`src/rtl/token_swirl_arbiter.sv`:
```
// Round-robin token arbiter: one-hot grant, request/hold handshake, one-cycle break-before-make gap.
// Optional hold timeout with lockout compiled in by defining TOKEN_SWIRL_TIMEOUT_EN.
module token_swirl_arbiter #(
  parameter int N        = 4,
  parameter int HOLD_MAX = 15
) (
  input  logic                 CLK,
  input  logic                 RB,
  input  logic [N-1:0]         REQ,
  output logic [N-1:0]         GNT,
  output logic                 BUSY,
  output logic [$clog2(N)-1:0] OWNER,
  output logic                 TIMEOUT
);

  localparam int W = $clog2(N);

  typedef enum logic [1:0] {
    IDLE,
    GRANT,
    GAP
  } state_e;

  state_e         state_q, state_d;
  logic [N-1:0]   gnt_q, gnt_d;
  logic           busy_q, busy_d;
  logic [W-1:0]   owner_q, owner_d;
  logic [W-1:0]   tok_q, tok_d;
  logic [N-1:0]   elig;
  logic           found;
  logic [W-1:0]   sel;

  function automatic logic [W-1:0] wrap_idx(
    input logic [W-1:0] base,
    input int           off
  );
    int s;
    s = int'(base) + off;
    if (s >= N) s = s - N;
    return W'(s);
  endfunction

`ifdef TOKEN_SWIRL_TIMEOUT_EN
  localparam logic [7:0] HOLD_LIM = 8'(HOLD_MAX);

  logic [7:0]   cnt_q, cnt_d;
  logic [N-1:0] mask_q, mask_d;
  logic         timeout_q, timeout_d;

  assign elig    = REQ & ~mask_q;
  assign TIMEOUT = timeout_q;
`else
  logic unused_hold;

  assign unused_hold = (HOLD_MAX > 0);
  assign elig        = REQ;
  assign TIMEOUT     = 1'b0;
`endif

  // First eligible requester at or after the token, wrapping.
  always_comb begin
    found = 1'b0;
    sel   = tok_q;
    for (int i = 0; i < N; i++) begin
      if (!found && elig[wrap_idx(tok_q, i)]) begin
        found = 1'b1;
        sel   = wrap_idx(tok_q, i);
      end
    end
  end

  always_comb begin
    state_d = state_q;
    gnt_d   = gnt_q;
    owner_d = owner_q;
    tok_d   = tok_q;
`ifdef TOKEN_SWIRL_TIMEOUT_EN
    cnt_d     = cnt_q;
    mask_d    = mask_q & REQ;
    timeout_d = 1'b0;
`endif
    unique case (state_q)
      IDLE: begin
        if (found) begin
          gnt_d      = '0;
          gnt_d[sel] = 1'b1;
          owner_d    = sel;
          state_d    = GRANT;
`ifdef TOKEN_SWIRL_TIMEOUT_EN
          cnt_d      = '0;
`endif
        end
      end
      GRANT: begin
        if (!REQ[owner_q]) begin
          gnt_d   = '0;
          tok_d   = wrap_idx(owner_q, 1);
          state_d = GAP;
        end
`ifdef TOKEN_SWIRL_TIMEOUT_EN
        else if (cnt_q + 8'd1 == HOLD_LIM) begin
          gnt_d           = '0;
          tok_d           = wrap_idx(owner_q, 1);
          state_d         = GAP;
          timeout_d       = 1'b1;
          mask_d[owner_q] = 1'b1;
        end else begin
          cnt_d = cnt_q + 8'd1;
        end
`endif
      end
      GAP: begin
        state_d = IDLE;
      end
      default: begin
        state_d = IDLE;
        gnt_d   = '0;
      end
    endcase
    busy_d = |gnt_d;
  end

  always_ff @(posedge CLK or negedge RB) begin
    if (!RB) begin
      state_q   <= IDLE;
      gnt_q     <= '0;
      busy_q    <= 1'b0;
      owner_q   <= '0;
      tok_q     <= '0;
`ifdef TOKEN_SWIRL_TIMEOUT_EN
      cnt_q     <= '0;
      mask_q    <= '0;
      timeout_q <= 1'b0;
`endif
    end else begin
      state_q   <= state_d;
      gnt_q     <= gnt_d;
      busy_q    <= busy_d;
      owner_q   <= owner_d;
      tok_q     <= tok_d;
`ifdef TOKEN_SWIRL_TIMEOUT_EN
      cnt_q     <= cnt_d;
      mask_q    <= mask_d;
      timeout_q <= timeout_d;
`endif
    end
  end

  assign GNT   = gnt_q;
  assign BUSY  = busy_q;
  assign OWNER = owner_q;

endmodule

```
`config.mk`:
```
export PLATFORM = asap7
export DESIGN_NAME = token_swirl_arbiter
export DESIGN_NICKNAME = d
export VERILOG_FILES = /design/src/rtl/token_swirl_arbiter.sv
export SDC_FILE = /design/constraint.sdc
export NUM_CORES = 1
export LEC_CHECK = 0
export ABC_AREA = 1
export CORE_MARGIN = 1
export CORE_UTILIZATION = 40
export CORNER = BC
export DETAILED_ROUTE_END_ITERATION = 8
export DONT_BUFFER_PORTS = 1
export MAX_ROUTING_LAYER = M5
export SKIP_CTS_REPAIR_TIMING = 1
export SYNTH_ARGS = -nofsm -noshare
export SYNTH_HDL_FRONTEND = slang
export SYNTH_SLANG_ARGS = --single-unit
export TNS_END_PERCENT = 10
```
`constraint.sdc`:
```
# times in ps, capacitances in fF
create_clock -name CLK -period 221 [get_ports CLK]
set_input_delay 0 -clock CLK [delete_from_list [all_inputs] [get_ports CLK]]
set_output_delay 0 -clock CLK [all_outputs]
set_load 0.5 [all_outputs]
```
==> flow_summary.json, run 1 <==
{
  "yosysTopAreaCellShare_pct": 26.0,
  "fp.dieW_um": 8.33,
  "fin_worst_skew_ps": 1.75,
  "wl_m4_um": 22,
  "cts.sinks": 11,
  "worst-setup-path-type": "reg2reg",
  "relSlewSlack_pct": 86.3,
  "grtUsagem4_pct": 2.30,
  "cp_max_fo": 8,
  "m2_length_um": 106,
  "synthAdderAreaFrac_pct": 0,
  "fin_nets": 177,
  "cp_data_required_time_ps": 236,
  "finalCritPeriodShare_pct": 109,
  "synthTopCellsByArea": "DFFASRHQNx1 26%, OAI21x1 11%, NAND2x1 8.2%",
  "synth_top_area_cell": "DFFASRHQNx1",
  "grt_pass1_wl_um": 484,
  "cts_tree": "built",
  "wl_per_cell_um": 1.27,
  "drive_gt1_share_pct": 38.2,
  "vias_per_cell": 5.21,
  "wl_um": 275,
  "fin_cells": 216,
  "final_max_slew_viol_count": 0,
  "rsz0062_at_grt": "true",
  "grt_use_m3_pct": 12.2,
  "reg2reg_from": "tok_q[0]",
  "ios": 14,
  "cp_cell_sequence": "BUFx6f > BUFx6f > NOR2x2 > NOR2x2 > NAND2x2 > NAND2x2 > NOR3x2 > NAND2x1 > NOR2x1 > AOI21x1 > OAI21x1 > NOR2x2 > NAND3x1",
  "core-area_sq_um": 38.9,
  "synth_warnings": 1,
  "worst_slew_pin_slew_ps": 43.8,
  "path_clk_slew_ps": 15,
  "grt_overflow": 0,
  "max_stage_delay_ps": 43,
  "portBuffers": 0,
  "dpl-instance-area_sq_um": 20.3,
  "drt_pass1_iterations": 2,
  "worstPathArrival_ps": 256,
  "setup_ws_ps": -19.4,
  "dr_total_vias": 1125,
  "yosys_register_bits": 11,
  "syn_to_final_growth_pct": 31.3,
  "syn_area_per_cell_sq_um": 0.127,
  "crit_top_cell": "NOR2x2",
  "antenna_cells": 0,
  "multi_input_area_sq_um": 10.4,
  "drt-initial-drc-count": 8,
  "gp_congestion": 0.552,
  "post-place-cells": 206,
  "final_antenna_net_count": 0,
  "die-area_sq_um": 69.5,
  "hp-class": "in2async",
  "start_util_pct": 41.3,
  "fmax_ghz": 4.16,
  "violations": "setup timing",
  "syn_area_sq_um": 16.1,
  "status": "finished with violations",
  "grt_busiest_layer": "M3",
  "synth_compound_gate_area_share_pct": 22.6,
  "fillers": 217,
  "hold_violations": 0,
  "yosys.area_share.simple_pct": 37.0,
  "cts_htree_levels": 1,
  "synthXorXnorAreaFrac_pct": 3.09,
  "worst-r2r-cell-count": 13,
  "place_hpwl_um": 244,
  "ctsLongestPathBuffers": 2,
  "cp-start-kind": "register",
  "drcViolationCount": 0,
  "yosysSeqAreaShare_pct": 26.0,
  "grt_use_total_pct": 7.19,
  "synth_comb_area_leader": "simple AND/OR/NAND/NOR gates",
  "r2r_end": "BUSY",
  "synth.distinct_cells": 28,
  "m2_usage_pct": 11.1,
  "cap_violations": 0,
  "cts_buffers": 3,
  "r2r_slack_ps": -19,
  "die_y_um": 8.33,
  "row_count": 23,
  "clk_latency_ps": 29,
  "post-route-min-period_ps": 240,
  "grt_pass1_vias": 1113,
  "seq_area_sq_um": 4.17,
  "worstSetupEndpointType": "register",
  "fin_area_sq_um": 21.1,
  "m3_length_um": 142,
  "preCtsSetupSlack_ps": -15.9,
  "setup_violations": 7,
  "clock-root-buffer": "BUFx2",
  "grt_max_degree": 12,
  "slowest_stage": "DFFASRHQNx1",
  "synthCells": 126
}
==> cell usage in the layout (no fill, tap or decap), drive strengths merged <==
master / n
AND2: 4
AND3: 1
AO21: 2
AOI21: 9
AOI22: 1
BUF: 39
DFFASRHQN: 11
INV: 22
NAND2: 18
NAND3: 8
NOR2: 15
NOR3: 4
OA21: 5
OAI21: 15
OR2: 1
TIEHI: 11
TIELO: 1
XNOR2: 1
XOR2: 2
==> area by class of cell <==
class,instances,area share (%)
tap,46,6.36
inverter,22,4.91
timing repair buffer,35,15.6
tie,12,2.49
sequential,11,19.8
clock buffer,4,1.38
multi-input combinational,86,49.4
==> worst max path at each step <==
stage / start / end / slack [ps]
2_1_floorplan: tok_q[0] / BUSY / -15
3_3_place_gp: tok_q[0] / BUSY / -15
3_5_place_dp: tok_q[0] / BUSY / -16
4_1_cts: tok_q[0] / BUSY / -20
5_1_grt: tok_q[0] / BUSY / -27
6_report: tok_q[0] / BUSY / -19
==> kinds of logic (layout without fill, tap and decap cells) <==
| logic type | Yosys count | count (layout) |
|---|---|---|
| compound gates | 32 | 32 |
| other cells | 2 | 12 |
| buf+inv | 27 | 61 |
| xor+xnor | 3 | 3 |
| flops | 11 | 11 |
| simple gates | 51 | 51 |
==> worst max-delay path: cells and delay by family (launching register included) <==
kind,cells,cell delay [ps]
simple gates,9,112
buf+inv,2,35
compound gates,2,31
flops,1,43
==> layer usage <==
layer  vias to the layer above  share of wire [%]
M1                         468                  -
M2                         618                 39
M3                          34                 52
M4                           5                8.0
M5                           0                1.5
M6                           0                  0
M7                           -                  0
==> per-stage QoR <==
| stage | hold WS [ps] | setup TNS [ps] | util, % |
|---|---|---|---|
| 6_report | 4.39 | -74.9 | 54.2 |
| 3_3_place_gp | -16.7 | -50.7 | 52.1 |
| 5_1_grt | 4.73 | -133 | 54.2 |
| 3_5_place_dp | -16.7 | -56.3 | 52.1 |
| 2_1_floorplan | -16.9 | -29.3 | - |
| 4_1_cts | -50.2 | -72.2 | 52.8 |
==> cells in the mapped netlist (all sizes together) <==
cell       instances
INV               22
NAND2             18
NOR2              15
OAI21             15
DFFASRHQN         11
AOI21              9
NAND3              8
BUF                5
OA21               5
AND2               4
NOR3               4
AO21               2
XOR2               2
AND3               1
AOI22              1
OR2                1
TIEHI              1
TIELO              1
XNOR2              1
==> sequential cells by signal, summed over array words and instances, names as in the netlist <==
name     flops
BUSY         1
GNT          4
tok_q        2
state_q      2
OWNER        2
Power of run 1 is left out: the tool's default activity adds up to more than one toggle a clock period on the data nets, which glitch-free logic cannot reach.
==> run 2, diff against run 1 <==
- SKIP_CTS_REPAIR_TIMING: 1 -> not set
==> run 2 against run 1 <==
Effect of this change:
- global-route usage increased by 0.070 points
- first-iteration DRC count shrank 75%
- fmax down 0.30%
- clock skew hardly changed
- via count up 1.2%
- non-clock buffer count stayed put
- wire length increased by 1.1%
- final cell count did not move
- register-to-register slack about the same
- clock-buffer cell count unchanged
- the run still ends with setup timing unresolved
==> flow_summary.json, run 2 (synthesis gave the netlist of run 1 again) <==
{
  "violations": "setup timing",
  "drcViolationCount": 0,
  "fin_nets": 177,
  "cp_cell_sequence": "BUFx6f > BUFx6f > NOR2x2 > NOR2x2 > NAND2x2 > NAND2x2 > NOR3x2 > NAND2x1 > NOR2x1 > AOI21x1 > OAI21x1 > NOR2x2 > NAND3x1",
  "dr_total_vias": 1138,
  "wl_um": 278,
  "grt_busiest_layer": "M3",
  "path_clk_slew_ps": 15,
  "relSlewSlack_pct": 86.5,
  "clock-root-buffer": "BUFx2",
  "wl_per_cell_um": 1.29,
  "critPathTopFamily": "simple AND/OR/NAND/NOR gates",
  "drt_pass1_iterations": 2,
  "critical_path_buf_inv_count": 2,
  "fin_worst_skew_ps": 1.74,
  "utilization_pct": 54.2,
  "rsz0062_at_grt": "true",
  "grt_pass1_wl_um": 490,
  "final_antenna_net_count": 0,
  "critPathLaunch": "tok_q[0]",
  "status": "finished with violations",
  "die-area_sq_um": 69.5,
  "m2_length_um": 107,
  "mostFrequentLayoutCell": "BUFx3",
  "largest_register_ffs": 4,
  "grtUsagem4_pct": 2.30,
  "grt_max_degree": 12,
  "cp_data_required_time_ps": 236,
  "wl_m4_um": 22,
  "final_max_slew_viol_count": 0,
  "setup_ws_ps": -20.1,
  "worst-setup-path-type": "reg2reg",
  "worstPathArrival_ps": 256,
  "crit_top_cell": "NOR2x2",
  "row_count": 23,
  "fillers": 217,
  "setup_violations": 7,
  "seq_area_sq_um": 4.17,
  "dpl-instance-area_sq_um": 20.3,
  "portBuffers": 0,
  "ctsLongestPathBuffers": 2,
  "cts_tree": "built",
  "ios": 14,
  "cp_max_fo": 8,
  "core-area_sq_um": 38.9,
  "slowest_stage": "DFFASRHQNx1",
  "grt_use_total_pct": 7.26,
  "syn_to_final_growth_pct": 31.3,
  "cts_htree_levels": 1,
  "fp.dieW_um": 8.33,
  "worstSetupEndpointType": "register",
  "grt_overflow": 0,
  "drive_gt1_share_pct": 38.2,
  "m3_length_um": 142,
  "cap_violations": 0,
  "worst_slew_pin_slew_ps": 43.1,
  "worstSetupPathDepth": 13,
  "finalCritPeriodShare_pct": 109,
  "vias_per_cell": 5.27,
  "hold_slack_ps": 4.36,
  "antenna_cells": 0,
  "multi_input_area_sq_um": 10.4,
  "reg2reg_from": "tok_q[0]",
  "post-route-min-period_ps": 241,
  "cts.sinks": 11,
  "drt-initial-drc-count": 2,
  "hp-class": "in2async",
  "m2_usage_pct": 11.2,
  "max_stage_delay_ps": 43,
  "die_y_um": 8.33,
  "grt_use_m3_pct": 12.3,
  "layout_common_cells": "26 x BUFx3, 20 x INVx1, 15 x OAI21x1",
  "gp_congestion": 0.552,
  "clk_latency_ps": 29,
  "grt_pass1_vias": 1136,
  "cts_buffers": 3,
  "hold_violations": 0,
  "worst-r2r-cell-count": 13,
  "fin_area_sq_um": 21.1,
  "fmax_ghz": 4.15,
  "cp-start-kind": "register",
  "place_hpwl_um": 244,
  "start_util_pct": 41.3
}
[run 2: layout make-up]
class                           instances  share of cell area, %
Multi-Input combinational cell         86                   49.4
Sequential cell                        11                   19.8
Inverter                               22                   4.91
Tap cell                               46                   6.36
Clock buffer                            4                   1.38
Tie cell                               12                   2.49
Timing Repair Buffer                   35                   15.6
[run 2: worst paths after layout]
kind	end	slack (ps)
setup / recovery	BUSY	-20
hold / removal	state_q[1]	4
setup reg to reg	BUSY	-20
hold reg to reg	state_q[0]	41
max in group asynchronous	GNT[3]	205
min in group CLK	state_q[0]	6
[run 2: routing by layer]
metal  vias to the layer above  part of all wire (%)
M5                           0                   1.8
M2                         629                    38
M1                         468                     -
M6                           0                     0
M3                          34                    51
M4                           7                   7.9
M7                           -                     0
[run 2: stage by stage]
| stage | instances | setup TNS, ps | setup slack, ps |
|---|---|---|---|
| after floorplan | 136 | -29.3 | -14.6 |
| after global placement | 206 | -50.7 | -15.1 |
| after detailed placement | 206 | -56.3 | -15.9 |
| after CTS | 214 | -68.1 | -18.8 |
| after global routing | 216 | -133 | -26.8 |
| final | 216 | -77.0 | -20.1 |
[run 2: timing repair]
item / in CTS / in global routing
hold buffers: 4 / 0
resized for setup: 1 / 0
endpoints found under the setup margin: 6 / 8
setup buffers: 0 / 2
gates cloned: 0 / 0
pin swaps: 3 / 5
hold endpoints to repair: 11 / 0
[run 2: worst register-to-register path: cells and delay by family, from the launching register on]
family | cells | stage delay, ps
simple gates | 9 | 115
flops | 1 | 43
buf+inv | 2 | 37
compound gates | 2 | 32
Power of run 2 is left out for the same reason.
==> run 3, diff against run 2 <==
--- a/config.mk
+++ b/config.mk
@@ -7,4 +7,6 @@
 export LEC_CHECK = 0
 export ABC_AREA = 1
+export CELL_PAD_IN_SITES_DETAIL_PLACEMENT = 1
+export CELL_PAD_IN_SITES_GLOBAL_PLACEMENT = 1
 export CORE_MARGIN = 1
 export CORE_UTILIZATION = 40
@@ -13,4 +15,5 @@
 export DONT_BUFFER_PORTS = 1
 export MAX_ROUTING_LAYER = M5
+export PLACE_DENSITY_LB_ADDON = 0.1
 export SYNTH_ARGS = -nofsm -noshare
 export SYNTH_HDL_FRONTEND = slang
==> constraint.sdc (replaced) <==
# times in ps, capacitances in fF
create_clock -name CLK -period 221 [get_ports CLK]
set_input_delay 0 -clock CLK [delete_from_list [all_inputs] [get_ports CLK]]
set_output_delay 0 -clock CLK [all_outputs]
set_load 2 [all_outputs]
==> run 3 against run 2 <==
Effect of this change:
- the flow still finishes with violations (setup timing)
- global-route usage grew 1.3 points
- final cell count up 3.2%
- largest cell class unchanged
- register-to-register slack worse by 7 ps
- clock skew increased by 0.24 ps
- critical endpoint unchanged
- fmax shrank 2.7%
==> flow_summary.json, run 3 (synthesis gave the netlist of run 1 again) <==
{
  "status": "finished with violations",
  "violations": "setup timing",
  "start_util_pct": 41.3,
  "hp-class": "in2async",
  "antenna_cells": 0,
  "dpl-instance-area_sq_um": 20.4,
  "wl_per_cell_um": 1.50,
  "cts.sinks": 11,
  "final_max_slew_viol_count": 0,
  "cp_data_required_time_ps": 236,
  "fmax_ghz": 4.03,
  "drt_pass1_iterations": 1,
  "die-area_sq_um": 69.5,
  "path_clk_slew_ps": 16,
  "grt_pass1_wl_um": 570,
  "fp.dieW_um": 8.33,
  "setup_ws_ps": -26.9,
  "worst-setup-path-type": "reg2reg",
  "reg2reg_from": "tok_q[0]",
  "cp-start-kind": "register",
  "fin_worst_skew_ps": 1.98,
  "ctsLongestPathBuffers": 2,
  "grt_overflow": 0,
  "post-route-min-period_ps": 248,
  "grt_use_total_pct": 8.61,
  "finalCritPeriodShare_pct": 112,
  "dr_total_vias": 1178,
  "layout_common_cells": "33 x BUFx3, 20 x INVx1, 15 x OAI21x1",
  "worst_slew_pin_slew_ps": 43.6,
  "largest_register_ffs": 4,
  "row_count": 23,
  "hold_violations": 0,
  "clock-root-buffer": "BUFx2",
  "die_y_um": 8.33,
  "vias_per_cell": 5.28,
  "cts_buffers": 3,
  "place_hpwl_um": 284,
  "core-area_sq_um": 38.9,
  "syn_to_final_growth_pct": 35.6,
  "r2r_slack_ps": -27,
  "ios": 14,
  "cp_max_fo": 5,
  "gp_congestion": 0.543,
  "worstPathArrival_ps": 263,
  "clk_latency_ps": 29,
  "grt_pass1_vias": 1235,
  "drt-initial-drc-count": 0,
  "portBuffers": 0,
  "cts_htree_levels": 1,
  "relSlewSlack_pct": 86.4,
  "fin_nets": 184,
  "rsz0062_at_grt": "true",
  "mostFrequentLayoutCell": "BUFx3",
  "worst-r2r-cell-count": 12,
  "drive_gt1_share_pct": 40.7,
  "cap_violations": 0,
  "drcViolationCount": 0,
  "worstSetupEndpointType": "register",
  "wl_um": 334,
  "setup_violations": 8,
  "fin_area_sq_um": 21.8,
  "grt_max_degree": 12,
  "final_antenna_net_count": 0,
  "r2r_end": "BUSY",
  "cts_tree": "built"
}
-- run 3: changes by cell type in the layout (fill, tap and decap cells not counted) --
cell    before  now
BUFx3       26   33
AND2x2       2    1
AND2x4       2    3
INVx3        1    0
INVx4        1    2
-- run 3: worst max-delay path, cell delays in order (launching register included) --
cell         delay (ps)
DFFASRHQNx1          50
BUFx6f               20
BUFx3                15
NOR2x1               12
OAI21x1              11
NAND2x2              17
NOR3x2               16
AOI21x1              24
BUFx3                19
NAND3x1               8
OAI21x1              16
NOR2x2               10
NAND3x1               9
-- run 3: how the worst max path moves through the flow --
stage	from	to	slack, ps	cells past startpoint
floorplan	tok_q[0]	BUSY	-15	12
global placement	tok_q[0]	BUSY	-20	11
detailed placement	tok_q[0]	BUSY	-26	11
CTS	tok_q[0]	BUSY	-26	12
global route	tok_q[0]	BUSY	-35	12
finish	tok_q[0]	BUSY	-27	12
-- run 3: timing repair --
item	4_1_cts	5_1_grt
hold buffers	4	0
cloned	1	0
setup buffers	6	0
gates resized for setup	4	0
setup endpoints to repair	8	8
hold endpoints to repair	11	0
pin swaps	10	2
-- run 3: cell type report --
type	instances	area, sq um
Tie cell	12	0.525
Timing Repair Buffer	42	3.91
Sequential cell	11	4.17
Tap cell	46	1.34
Multi-Input combinational cell	86	10.5
Clock buffer	4	0.292
Inverter	22	1.05
Fill cell	306	17.1
-- run 3: per-stage QoR --
step                      cells  utilization [%]  TNS [ps]  setup WS, ps  hold slack [ps]
after floorplan             136                -     -29.3         -14.6            -16.9
after global placement      208             52.4     -84.0         -20.3            -16.7
after detailed placement    208             52.4      -123         -25.7            -16.6
after CTS                   223             56.0      -124         -25.8             4.18
after global routing        223             56.0      -200         -35.3             5.93
final                       223             56.0      -127         -26.9             4.61
-- run 3: layer usage --
layer / routed length [um] / track usage [%] / up-vias
M1: - / - / 480
M2: 119 / 12.8 / 656
M7: 0 / - / -
M3: 195 / 16.1 / 30
M6: 0 / - / 0
M4: 9 / 0.907 / 12
M5: 10 / 1.72 / 0
Power of run 3 is left out for the same reason.
